===== src/rtl/word_symbol_mux.sv =====
`default_nettype none
// ============================================================================
//  Module      : word_symbol_mux
//  Description : Transmit-side nibble multiplexer. Accepts one DATA_W-bit
//                word over a valid/ready handshake and presents its NSYM
//                symbols (most significant nibble first) to the chip
//                spreader, advancing one slot per request strobe.
//                Optional underrun flag: define WORD_SYMBOL_MUX_UNDERRUN_EN.
//  Revision    : 1.0  initial release
// ============================================================================
module word_symbol_mux #(
    parameter int DATA_W = 16,
    parameter int SYM_W  = 4,
    parameter int NSYM   = 4,
    parameter int SEL_W  = $clog2(NSYM)
) (
    input  logic              inClk,
    input  logic              inRst,
    input  logic [DATA_W-1:0] inData,
    input  logic              inValid,
    output logic              outReady,
    input  logic              inSymReq,
    output logic [SYM_W-1:0]  outSym,
    output logic              outSymValid,
    output logic [SEL_W-1:0]  outSel,
    output logic              outLast,
`ifdef WORD_SYMBOL_MUX_UNDERRUN_EN
    input  logic              inUnderrunClr,
    output logic              outUnderrun,
`endif
    output logic              outBusy
);

    // DATA_W is expected to equal SYM_W*NSYM; slot k covers the k-th
    // SYM_W-wide field counted from the most significant end.

    typedef enum logic [0:0] {
        S_IDLE   = 1'b0,
        S_ACTIVE = 1'b1
    } state_t;

    state_t              r_state;
    logic [SEL_W-1:0]    r_sel;
    logic [DATA_W-1:0]   r_word;

    logic                w_active;
    logic                w_last;
    logic                w_ready;
    logic                w_accept;
    logic [SYM_W-1:0]    w_slots [NSYM];

    // Slot k = word[DATA_W-1-SYM_W*k -: SYM_W]; slot 0 is the top nibble so a
    // looped-back word reassembles in the same order on the receive side.
    for (genvar k = 0; k < NSYM; k++) begin : g_slot
        assign w_slots[k] = r_word[DATA_W-1-SYM_W*k -: SYM_W];
    end

    assign w_active = (r_state == S_ACTIVE);
    assign w_last   = (r_sel == SEL_W'(NSYM - 1));

    // Ready in IDLE, or while the last symbol of the word is being consumed,
    // which lets the next word follow without a bubble.
    assign w_ready  = !w_active || (w_last && inSymReq);
    assign w_accept = inValid && w_ready;

    assign outReady    = w_ready;
    assign outSymValid = w_active;
    assign outSym      = w_active ? w_slots[r_sel] : '0;
    assign outSel      = r_sel;
    assign outLast     = w_active && w_last;
    assign outBusy     = w_active;

    // Control FSM: load on handshake, advance slot on each request, fall back
    // to IDLE after the last slot when no new word is offered.
    always_ff @(posedge inClk) begin
        if (inRst) begin
            r_state <= S_IDLE;
            r_sel   <= '0;
            r_word  <= '0;
        end else if (w_accept) begin
            r_word  <= inData;
            r_sel   <= '0;
            r_state <= S_ACTIVE;
        end else if (w_active && inSymReq) begin
            if (w_last) begin
                r_state <= S_IDLE;
                r_sel   <= '0;
            end else begin
                r_sel   <= r_sel + SEL_W'(1);
            end
        end
    end

`ifdef WORD_SYMBOL_MUX_UNDERRUN_EN
    logic r_underrun;

    // Sticky underrun flag: a request while no symbol is live; clear wins.
    always_ff @(posedge inClk) begin
        if (inRst) begin
            r_underrun <= 1'b0;
        end else if (inUnderrunClr) begin
            r_underrun <= 1'b0;
        end else if (inSymReq && !w_active) begin
            r_underrun <= 1'b1;
        end
    end

    assign outUnderrun = r_underrun;
`endif

endmodule
`default_nettype wire


===== config.mk =====
export PLATFORM = ihp-sg13g2
export DESIGN_NAME = word_symbol_mux
export DESIGN_NICKNAME = d
export VERILOG_FILES = /design/src/rtl/word_symbol_mux.sv
export SDC_FILE = /design/constraint.sdc
export NUM_CORES = 1
export LEC_CHECK = 0
export ABC_AREA = 0
export BUFFER_PORTS_ARGS = -buffer_cell sg13g2_buf_2
export CAP_MARGIN = 25
export CORE_UTILIZATION = 40
export CTS_CLUSTER_SIZE = 6
export DETAILED_ROUTE_END_ITERATION = 12
export PLACE_DENSITY_LB_ADDON = 0.25
export SETUP_SLACK_MARGIN = 0.15
export SYNTH_ARGS = -nofsm -noshare
export SYNTH_HDL_FRONTEND = slang
export SYNTH_SLANG_ARGS = --single-unit

===== constraint.sdc =====
create_clock -name inClk -period 1.33 [get_ports inClk]
set_input_delay 0.266 -clock inClk [delete_from_list [all_inputs] [get_ports inClk]]
set_output_delay 0.266 -clock inClk [all_outputs]
set_load 0.02 [all_outputs]

==> Word level (Yosys, flattened, before mapping) <==
Index checks and enable logic that the tools add are counted.
{ "word_totals": {"ff_bits": 19, "latchBits": 0, "mem_bits_rw": 0, "mem_bits_ro": 0, "input_bits": 20, "out_inout_bits": 10, "word_cells": 25, "memories": 0} }
{ "op_classes": {"addsub": 1, "n_mul": 0, "div": 0, "order_cmp": 1, "eq_ne": 1, "shifts": 0, "mux": 8, "n_bitwise": 1, "reduce_logical": 10} }
{ "ops": {"columns": ["operator", "n"], "rows": [
  ["4-bit 2-to-1 mux", 3],
  ["4-bit binary-select mux with 2-bit select", 1],
  ["1-bit logical AND", 4],
  ["2-bit nonzero test", 2],
  ["3-bit greater-or-equal comparator, second input constant", 1],
  ["1-bit 2-to-1 mux", 3],
  ["2-bit inverter with 3-bit output", 1],
  ["2-bit by 1-bit adder with 2-bit output, second input constant", 1],
  ["2-bit == test, second input constant", 1],
  ["2-bit 2-to-1 mux", 1],
  ["2-bit AND reduction", 1],
  ["2-bit OR reduction", 1],
  ["1-bit logical NOT", 1],
  ["1-bit logical OR", 1]
]} }

==> Logic depth before layout (Yosys ltp) <==
Gate-level depths: netlist (run 1).
{ "logic_depth": {"ltp_word": 6, "mapped_depth": 5, "depth_no_buf": 3} }

==> Worst setup path after synthesis (run 1) <==
Ideal clock, no wire load.
{ "synth_timing": {"path_type": "register -> register", "start": "reg r_sel[1], in the netlist outSel[1]", "end": "reg r_word[0]", "setup_ps": 122, "t_arrival_ps": 970, "required_time_ps": 1208, "slack_ps": 238, "stages_incl_launch_ff": 6, "n_path_buf": 2, "synth_period_minus_slack_ps": 1092, "path_cell_list": "dfrbpq_1 > buf_16 > nand3_1 > a21oi_2 > buf_8 > mux2_1"} }
{ "synth_between": {"elab_chain_cells": 4} }
{ "synth_lines": {"columns": ["element", "line_no", "source"], "rows": [
  ["from (decl)", "43", "logic [SEL_W-1:0] r_sel;"],
  ["from (signal assigned)", "89", "r_sel <= r_sel + SEL_W'(1);"],
  ["2-bit == test", "59", "assign w_last = (r_sel == SEL_W'(NSYM - 1));"],
  ["1-bit logical AND", "63", "assign w_ready = !w_active || (w_last && inSymReq);"],
  ["1-bit logical OR", "63", null],
  ["1-bit logical AND", "64", "assign w_accept = inValid && w_ready;"],
  ["to (signal assigned)", "81", "r_word <= inData;"],
  ["to (decl)", "44", "logic [DATA_W-1:0] r_word;"]
]} }
No other way between the ends.
A chain may end at the register's enable or synchronous reset.

==> Final worst setup path (run 1) <==
{ "layout_timing": {"start": "reg r_sel[1], in the netlist outSel[1]", "end": "out outSym[3]"} }
{ "layout_between": {"elab_chain_cells": 5} }
{ "layout_lines": {"columns": ["element", "line_no", "source"], "rows": [
  ["2-bit inverter with 3-bit output (not written as such)", "68", "assign outSym = w_active ? w_slots[r_sel] : '0;"],
  ["4-bit binary-select mux with 2-bit select", "68", null],
  ["4-bit 2-to-1 mux (not written as such) (2 in a row)", "68", null],
  ["4-bit 2-to-1 mux", "68", null],
  ["to (decl)", "23", "output logic [SYM_W-1:0] outSym,"]
]} }
No other way between the ends. The select of a mux whose other input is x is not followed.

==> results.md, run 1 <==
- Run status: completed
- Final wirelength: 3430 µm
- Fin. max-slew vios: 0
- # IOs: 30
- P_leak: 159 nW
- Die footprint: 0.0113 mm²
- MaxCap Viol Count: 0
- R2r endpoint: r_word[11]$_SDFFE_PP0P_
- Register share of total power: 66.3%
- Total global-route track usage: 4.68%
- Register-to-Register Path Depth: 4
- CORE AREA: 0.00480 mm²
- Required time of the critical path: 1060 ps
- Largest net degree at the start of global routing: 9
- Worst setup SP type: flip-flop
- Slew @ Worst Pin: 215 ps
- Number of tapcells: 0
- H-tree levels: 2
- Vias in the first global route: 897
- Share of cells above drive strength 1: 31.9%
- Type of the tightest min-delay check: in -> reg
- Critical Path Sink Type: output pin
- Worst EP arrival: 880 ps
- Levels on crit path: 4
- Clock power frac: 21.7%
- Pins over their fanout limit: 0
- Rows: 18
- Critical R2R Launch: outSel[1]$_SDFFE_PP0P_
- Period utilisation layout: 86.3%
- Post-DP Area: 0.00237 mm²
- Via/cell ratio: 5.14
- Antenna fix cells: 0
- Routability Congestion: 0.490
- Library cells used by synthesis: 20
- Ranking of synthesized cells by area: dfrbpq_1 (46%), nor2b_1 (15%), mux2_1 (8.9%)
- Area growth, synth to finish: 23.5%
- Critical path's top delay family: flip-flops
- Register area share after synthesis: 45.8%
- Crit path max fanout: 5
- Crit path cell chain: buf_8, mux4_1, and2_1, buf_2
- Via count: 823
- Drt initial violations: 54
- Yosys top cell by area: dfrbpq_1
- Psw: 0.000200 W
- Final Hold Fails: 0
- Syn Inst Count: 102
- R2r setup slk: 250 ps
- Skew final: 2.76 ps
- Worst slew margin: 91.4%
- PortBufs: 29
- Final hold slack: 282 ps
- DP HPWL: 2720 µm
- Die width: 106 µm
- #FFs+latches synth: 19
- CTS sink cnt: 19
- Period minus WS final: 1150 ps
- Clock root cell: buf_4
- Power per cell area: 495 mW/mm²
- Clock latency on the worst-skew pair: 190 ps
- Syn Std Cell Area: 0.00203 mm²
- Routed wire per std cell: 21.4 µm
- Residual DRC: 0
- Clk buf depth: 2
- Int Power: 0.00104 W
- CP Class: reg -> out
- Fin area: 0.00251 mm²
- First-pass GRT wire length: 5410 µm
- RSZ-0062 raised after global routing: true
- CTS Buf Count: 5
- CTS tree: built
- Final core occ: 52.2%
- Fmax: 872 MHz
- Critical path buffers and inverters: 2
- Layout Nets: 181
- Filler cell count: 270
- CP startpoint: outSel[1]$_SDFFE_PP0P_
- Setup TNS: 0 ps
- VDD IR-drop max: 1.76 mV
- Final ANT Viol Nets: 0
- Endpoints failing setup: 0
- Clock-pin slew on the worst setup and hold paths: 40 ps
- Detailed Routing Iterations Pass 1: 4
- Initial Util: 42.3%
- Syn avg cell area: 19.9 µm²
- Sw frac: 16.1%
- Slowest stage cell, crit path: dfrbpq_2
- Comb pwr share: 12.0%
- Max incr delay on CP: 220 ps
- Ys Warns: 1
- Overflow after GRT: 0
- Die H: 106 µm
- Synth top area share: 45.8%
- Initial antenna violation count: 0
- Crit path capture: outSym[3]
## worst register-to-register path: stages (launching register included)
cell,delay (ps)
dfrbpq_2,220
nand3_1,140
a21oi_2,230
buf_1,180
mux2_2,200
## sequential cells by signal, summed over array words and instances (netlist names)
name / count
r_word: 16
outBusy: 1
outSel: 2
## power by group through the flow
stage	logic [W]	registers (W)	clock network [W]
2_1_floorplan	0.000110	0.000830	0
3_3_place_gp	0.000143	0.000831	0
3_5_place_dp	0.000145	0.000832	0
4_1_cts	0.000147	0.000823	0.000281
5_1_grt	0.000163	0.000825	0.000310
6_report	0.000149	0.000823	0.000270
## per-layer routing
| layer | wire length (µm) | track usage (%) | share of wire [%] | up-vias |
|---|---|---|---|---|
| Metal1 | - | - | - | 457 |
| Metal2 | 1780 | 11.9 | 52 | 360 |
| Metal3 | 1610 | 7.32 | 47 | 6 |
| Metal4 | 38 | 0 | 1.1 | 0 |
| Metal5 | 0 | 0 | 0 | - |
## cell usage after synthesis (all sizes together)
master and count:
nor2b 33, dfrbpq 19, mux2 16, buf 9, and2 6, a21oi 4
mux4 4, inv 2, nand2 2, a22oi 1, nand3 1, nand3b 1
nand4 1, nor2 1, o21ai 1, tiehi 1
## kinds of logic (layout without fill, tap and decap cells)
group	after synthesis	after routing	share of synthesized area, %
simple gates	45	45	20.1
mux	20	20	22.3
flops	19	19	45.8
buf+inv	11	51	8.31
compound gates	6	6	3.04
other cells	1	19	0.357
## timing repair
item | 4_1_cts | 5_1_grt
endpoints found under the hold margin | 0 | 0
endpoints found under the setup margin | 6 | 5
setup buffers | 1 | 1
hold buffers | 0 | 0
resized for setup | 2 | 5
cloned | 0 | 0
## layout make-up
type | instances | area, µm² | area share (%)
clock buffer | 5 | 72.6 | 2.89
clock inverter | 1 | 5.44 | 0.217
inverter | 2 | 10.9 | 0.434
multi-input combinational | 71 | 925 | 36.9
sequential | 19 | 933 | 37.2
tie | 19 | 138 | 5.50
timing repair buffer | 43 | 423 | 16.9
## placed cells by master, fill, tap and decap left out, drive strengths merged
cell,count
o21ai,1
nand3,1
dfrbpq,19
nand2,2
mux4,4
tiehi,19
buf,48
and2,6
nand3b,1
a22oi,1
nor2b,33
mux2,16
nand4,1
nor2,1
inv,3
a21oi,4
## worst min-delay path by stage
stage                                        end  depth (start not counted)  slack, ps                    from
after floorplan           r_word[4]$_SDFFE_PP0P_                          2        360  r_word[4]$_SDFFE_PP0P_
after global placement    outSel[0]$_SDFFE_PP0P_                          2        370    outBusy$_SDFFE_PP0P_
after detailed placement  r_word[5]$_SDFFE_PP0P_                          2        370  r_word[5]$_SDFFE_PP0P_
after CTS                   outBusy$_SDFFE_PP0P_                          3        280                 inValid
after global routing        outBusy$_SDFFE_PP0P_                          3        280                 inValid
final                       outBusy$_SDFFE_PP0P_                          3        280                 inValid
## stage by stage
step,setup slack (ps),power (W),std cells
final,183,0.00124,160
after global placement,134,0.000974,152
after global routing,123,0.00130,160
after floorplan,238,0.000940,120
after detailed placement,95.5,0.000977,152
after CTS,161,0.00125,159
No activity file was read; power rests on OpenSTA's default activity.
==> run 2, diff against run 1 <==
--- a/config.mk
+++ b/config.mk
@@ -6,11 +6,11 @@
 export NUM_CORES = 1
 export LEC_CHECK = 0
 export ABC_AREA = 0
-export BUFFER_PORTS_ARGS = -buffer_cell sg13g2_buf_2
 export CAP_MARGIN = 25
 export CORE_UTILIZATION = 40
 export CTS_CLUSTER_SIZE = 6
 export DETAILED_ROUTE_END_ITERATION = 12
+export DONT_BUFFER_PORTS = 1
 export PLACE_DENSITY_LB_ADDON = 0.25
 export SETUP_SLACK_MARGIN = 0.15
 export SYNTH_ARGS = -nofsm -noshare
==> results.md, run 2 (synthesized netlist as in run 1, its figures left out) <==
- CP Class: reg -> out
- Worst setup SP type: flip-flop
- Via count: 671 (-18%)
- Layout Nets: 145 (-20%)
- Fin area: 0.00215 mm² (-14%)
- Skew final: 2.96 ps (+0.194 ps)
- RSZ-0062 raised after global routing: false
- Setup TNS: 0 ps (unchanged)
- Largest net degree at the start of global routing: 36 (+27)
- Total global-route track usage: 4.14% (-0.54 points)
- Critical R2R Launch: outSel[0]$_SDFFE_PP0P_
- VDD IR-drop max: 2.93 mV (+67%)
- Routed wire per std cell: 24.9 µm (+16%)
- DP HPWL: 2370 µm (-13%)
- Metal3 wire len: 1330 µm (-17%)
- First-pass GRT wire length: 4980 µm (-7.9%)
- Number of tapcells: 0 (unchanged)
- Clk buf depth: 2 (unchanged)
- R2r setup slk: 240 ps (about the same)
- PortBufs: 0 (-100%)
- Period minus WS final: 1120 ps (-27.4 ps)
- Power per cell area: 553 mW/mm² (+12%)
- Max FFs per register: 16 (unchanged)
- CTS Buf Count: 5 (unchanged)
- Commonest non-fill, non-tap cell in the layout: nor2b_1
- Critical Path Sink Type: output pin
- Routed length on Metal2: 1770 µm (-0.84%)
- Routability Congestion: 0.493 (+0.51%)
- CTS sink cnt: 19 (unchanged)
- Slew @ Worst Pin: 222 ps (+7.51 ps)
- Worst EP arrival: 850 ps (-30 ps)
- Hold Startpoint: inRst
- Final ANT Viol Nets: 0 (unchanged)
- Run status: completed
- Crit path max fanout: 8 (+3)
- CORE AREA: 0.00480 mm² (unchanged)
- Detailed Routing Iterations Pass 1: 2 (-2)
- Rows: 18 (unchanged)
- DP Worst Slack: 240 ps (+145 ps)
- Register-to-Register Path Depth: 4 (unchanged)
- P_leak: 174 nW (+9.7%)
- Fmax: 893 MHz (+2.4%)
- MaxCap Viol Count: 0 (unchanged)
- Required time of the critical path: 1060 ps (about the same)
- Fin. max-slew vios: 0 (unchanged)
- PnR worst setup slack: 210 ps (+27.4 ps)
- Clock latency on the worst-skew pair: 180 ps (about the same)
- Drt initial violations: 21 (-61%)
- Final Hold Fails: 0 (unchanged)
- Worst slew margin: 91.1% (-0.30 points)
- Clock root cell: buf_4
- Residual DRC: 0 (unchanged)
- H-tree levels: 2 (unchanged)
- Vias in the first global route: 769 (-14%)
- Post-DP Area: 0.00206 mm² (-13%)
- Antenna fix cells: 0 (unchanged)
- # hold bufs at CTS: 0 (unchanged)
- Share of cells above drive strength 1: 12.1% (-20 points)
- # IOs: 30 (unchanged)
- Die footprint: 0.0113 mm² (unchanged)
- Most frequent cells in the layout: nor2b_1 (33), tiehi (19), dfrbpq_1 (18), mux2_1 (10)
- Final wirelength: 3090 µm (-9.8%)
- Overflow after GRT: 0 (unchanged)
- WHS Path Cells: 1 (-2)
- Clock-pin slew on the worst setup and hold paths: 40 ps (about the same)
- Top reg by flops: r_word
- R2r endpoint: r_word[9]$_SDFFE_PP0P_
- Die width: 106 µm (unchanged)
- Area growth, synth to finish: 5.99%
- Hold EP: outSel[1]$_SDFFE_PP0P_
- Via/cell ratio: 5.41 (+5.2%)
- Metal4 routed WL: 0 µm (-100%)
- Period utilisation layout: 84.2% (-2.1 points)
- CTS tree: built
- Die H: 106 µm (unchanged)
- Pwr Total: 0.00119 W (-4.1%)
- Pins over their fanout limit: 0 (unchanged)
- Initial antenna violation count: 0 (unchanged)
- Initial Util: 42.3% (unchanged)
- Endpoints failing setup: 0 (unchanged)
- Type of the tightest min-delay check: in -> reg
==> run 2: cell types whose count changed in the layout (fill, tap and decap cells not counted) <==
cell,delta
and2_1,+1
buf_1,-1
and2_2,-1
buf_8,-2
buf_2,-33
==> run 2: critical path, stage by stage (launching register included) <==
cell and delay (ps):
dfrbpq_1 210, buf_8 110, mux4_1 220, and2_1 130
==> run 2: timing repair <==
item                       CTS  global route
gates resized for setup      2             2
setup endpoints to repair    4             1
setup buffers                0             0
==> run 2: worst max-delay path by stage <==
stage,start,end,slack (ps),cells after the start
after floorplan,outSel[1]$_SDFFE_PP0P_,r_word[0]$_SDFFE_PP0P_,240,5
after global placement,outSel[1]$_SDFFE_PP0P_,outSym[1],280,3
after detailed placement,outSel[0]$_SDFFE_PP0P_,r_word[11]$_SDFFE_PP0P_,240,4
after CTS,outSel[1]$_SDFFE_PP0P_,outSym[1],190,3
after global routing,outSel[1]$_SDFFE_PP0P_,outSym[2],150,3
final,outSel[1]$_SDFFE_PP0P_,outSym[1],210,3
==> run 2: cell type report <==
cell class	count	area [µm²]
timing repair buffer	7	68.9
fill	293	2650
clock buffer	5	72.6
multi-input combinational	71	924
clock inverter	1	5.44
tie	19	138
sequential	19	933
inverter	2	10.9
==> run 2: where the power goes <==
part | internal (W) | switching, W
combinational | 0.0000647 | 0.0000412
sequential | 0.000812 | 0.0000126
clock | 0.000140 | 0.000119
total | 0.00102 | 0.000173
==> run 2: layer usage <==
metal   global-route usage, %  vias to the layer above  part of all wire (%)
Metal2                   10.3                      289                    57
Metal3                   6.66                        0                    43
Metal1                      -                      382                     -
Metal4                      0                        0                     0
Metal5                      0                        -                     0
==> run 2: stage by stage <==
step                      hold slack (ps)  util (%)  cells
after global routing                  147      44.8    124
after global placement                336      42.8    118
final                                 143      44.8    124
after detailed placement              338      42.8    118
after CTS                             145      44.7    124
after floorplan                       362         -    120
==> run 3, diff against run 2 <==
==> constraint.sdc (replaced) <==
create_clock -name inClk -period 1 [get_ports inClk]
set_input_delay 0.2 -clock inClk [delete_from_list [all_inputs] [get_ports inClk]]
set_output_delay 0.2 -clock inClk [all_outputs]
set_load 0.02 [all_outputs]
==> results.md, run 3 (synthesized netlist as in run 1, its figures left out) <==
- Number of tapcells: 0 (unchanged)
- Slew @ Worst Pin: 119 ps (-103 ps)
- Clock power frac: 23.3% (+1.5 points)
- Drt initial violations: 24 (+14%)
- Largest net degree at the start of global routing: 36 (unchanged)
- Psw: 0.000256 W (+48%)
- Period minus WS final: 1020 ps
- Power per cell area: 700 mW/mm² (+27%)
- Comb pwr share: 10.6% (+1.7 points)
- Run status: finished, violations left
- Worst EP arrival: 820 ps (-30 ps)
- DP HPWL: 2340 µm (-1.2%)
- CORE AREA: 0.00480 mm² (unchanged)
- Most frequent cells in the layout: nor2b_1 (33), tiehi (19), dfrbpq_1 (16), mux2_1 (10), buf_1 (10)
- Period utilisation layout: 102%
- Int Power: 0.00140 W (+38%)
- Max incr delay on CP: 220 ps (about the same)
- Area growth, synth to finish: 16.7%
- Total global-route track usage: 4.63% (+0.49 points)
- CP startpoint: outSel[1]$_SDFFE_PP0P_
- P_leak: 163 nW (-6.4%)
- R2r setup slk: -10 ps (-250 ps)
- Clock root cell: buf_4
- Setup TNS: -108 ps (-108 ps)
- Final Hold Fails: 0 (unchanged)
- Rows: 18 (unchanged)
- Critical path buffers and inverters: 1 (unchanged)
- Detailed Routing Iterations Pass 1: 2 (unchanged)
- Die width: 106 µm (unchanged)
- Via/cell ratio: 5.27 (-2.6%)
- Crit path max fanout: 6 (-2)
- Type of the tightest min-delay check: in -> reg
- Layout Nets: 157 (+8.3%)
- Max FFs per register: 16 (unchanged)
- Die H: 106 µm (unchanged)
- Routability Congestion: 0.494 (+0.18%)
- Worst setup SP type: flip-flop
- # IOs: 30 (unchanged)
- CP Class: reg -> out
- Fin. max-slew vios: 0 (unchanged)
- RSZ-0062 raised after global routing: true
- MaxCap Viol Count: 0 (unchanged)
- Crit path capture: outSym[2]
- Skew final: 3.37 ps (+0.411 ps)
- Register share of total power: 66.1% (-3.2 points)
- Final hold slack: 67.9 ps (-75.1 ps)
- VDD IR-drop max: 3.64 mV (+24%)
- H-tree levels: 2 (unchanged)
- Register-to-Register Path Depth: 6 (+2)
- Initial Util: 42.3% (unchanged)
- Share of cells above drive strength 1: 23.2% (+11 points)
- Overflow after GRT: 0 (unchanged)
- Required time of the critical path: 800 ps (-260 ps)
- Clk buf depth: 2 (unchanged)
- CTS tree: built
- Routed wire per std cell: 24.3 µm (-2.7%)
- Sw frac: 15.4% (+0.88 points)
- Worst slew margin: 95.2% (+4.1 points)
- Die footprint: 0.0113 mm² (unchanged)
- Vias in the first global route: 835 (+8.6%)
- Crit path cell chain: buf_8, mux4_1, and2_2
- Endpoints failing setup: 10 (+10)
- Final ANT Viol Nets: 0 (unchanged)
- CTS Buf Count: 5 (unchanged)
- CTS sink cnt: 19 (unchanged)
- Top reg by flops: r_word
- Critical path's top delay family: multiplexers
- Clock-pin slew on the worst setup and hold paths: 40 ps (about the same)
- Fmax: 985 MHz
- Critical R2R Launch: outSel[1]$_SDFFE_PP0P_
- Levels on crit path: 3 (unchanged)
- Antenna fix cells: 0 (unchanged)
- Clock latency on the worst-skew pair: 190 ps (about the same)
- Critical Path Sink Type: output pin
- Residual DRC: 0 (unchanged)
- # hold bufs at CTS: 0 (unchanged)
- Final wirelength: 3350 µm (+8.3%)
- Failing checks: negative setup slack
- Pins over their fanout limit: 0 (unchanged)
- First-pass GRT wire length: 5310 µm (+6.5%)
- R2r endpoint: r_word[12]$_SDFFE_PP0P_
- PortBufs: 0 (unchanged)
- PnR worst setup slack: -15.5 ps (-226 ps)
- Via count: 727 (+8.3%)
- Commonest non-fill, non-tap cell in the layout: nor2b_1
- Slowest stage cell, crit path: mux4_1
- Initial antenna violation count: 0 (unchanged)
-- run 3: changes by cell type in the layout (fill, tap and decap cells not counted), sizes merged --
cell | previous run | this run
buf | 12 | 26
-- run 3: worst reg2reg max path: cells and delay by family (launching register included) --
family | cells | stage delay [ps]
mux | 1 | 170
compound gates | 1 | 110
simple gates | 1 | 120
flops | 1 | 200
buf+inv | 3 | 310
-- run 3: cell type report --
cell class	count	area (µm²)
repair buffers	19	256
flip-flops and latches	19	936
tie cells	19	138
inverters	2	10.9
clock inverters	1	5.44
fillers	289	2430
multi-input cells	71	936
clock buffers	7	87.1
-- run 3: worst min path at each step --
stage                         from                      to  slack (ps)  cells past startpoint
after floorplan           inSymReq  outSel[0]$_SDFFE_PP0P_         320                      2
after global placement       inRst  outSel[1]$_SDFFE_PP0P_         270                      1
after detailed placement     inRst    outBusy$_SDFFE_PP0P_         270                      1
after CTS                    inRst    outBusy$_SDFFE_PP0P_          70                      1
after global routing         inRst    outBusy$_SDFFE_PP0P_          60                      1
final                        inRst    outBusy$_SDFFE_PP0P_          70                      1
-- run 3: layer usage --
| metal | wire length, µm | vias to the layer above | GRT usage, % |
|---|---|---|---|
| Metal1 | - | 409 | - |
| Metal2 | 1820 | 312 | 12.3 |
| Metal3 | 1500 | 6 | 6.82 |
| Metal4 | 33 | 0 | 0.0436 |
| Metal5 | 0 | - | 0 |
-- run 3: power by group through the flow --
stage	logic (W)	registers, W	clock network (W)
after floorplan	0.000146	0.00110	0
after global placement	0.000147	0.00111	0
after detailed placement	0.000150	0.00111	0
after CTS	0.000169	0.00110	0.000400
after global routing	0.000191	0.00110	0.000440
final	0.000176	0.00110	0.000386
-- run 3: per-stage QoR --
stage / power (W) / util (%) / instances / cell area, µm² / setup slack (ps)
after floorplan: 0.00125 / - / 120 / 2160 / -16.7
after global placement: 0.00125 / 44.1 / 121 / 2120 / 124
after detailed placement: 0.00126 / 44.1 / 121 / 2120 / 69.6
after CTS: 0.00166 / 48.4 / 137 / 2320 / -24.5
after global routing: 0.00173 / 49.4 / 138 / 2370 / -74.8
final: 0.00166 / 49.4 / 138 / 2370 / -15.5
-- run 3: timing repair --
action                     in CTS  in global routing
setup endpoints to repair      27                 27
setup buffers                   8                  1
pin swaps                       1                  2
hold endpoints to repair        0                  0
resized for setup              14                  8
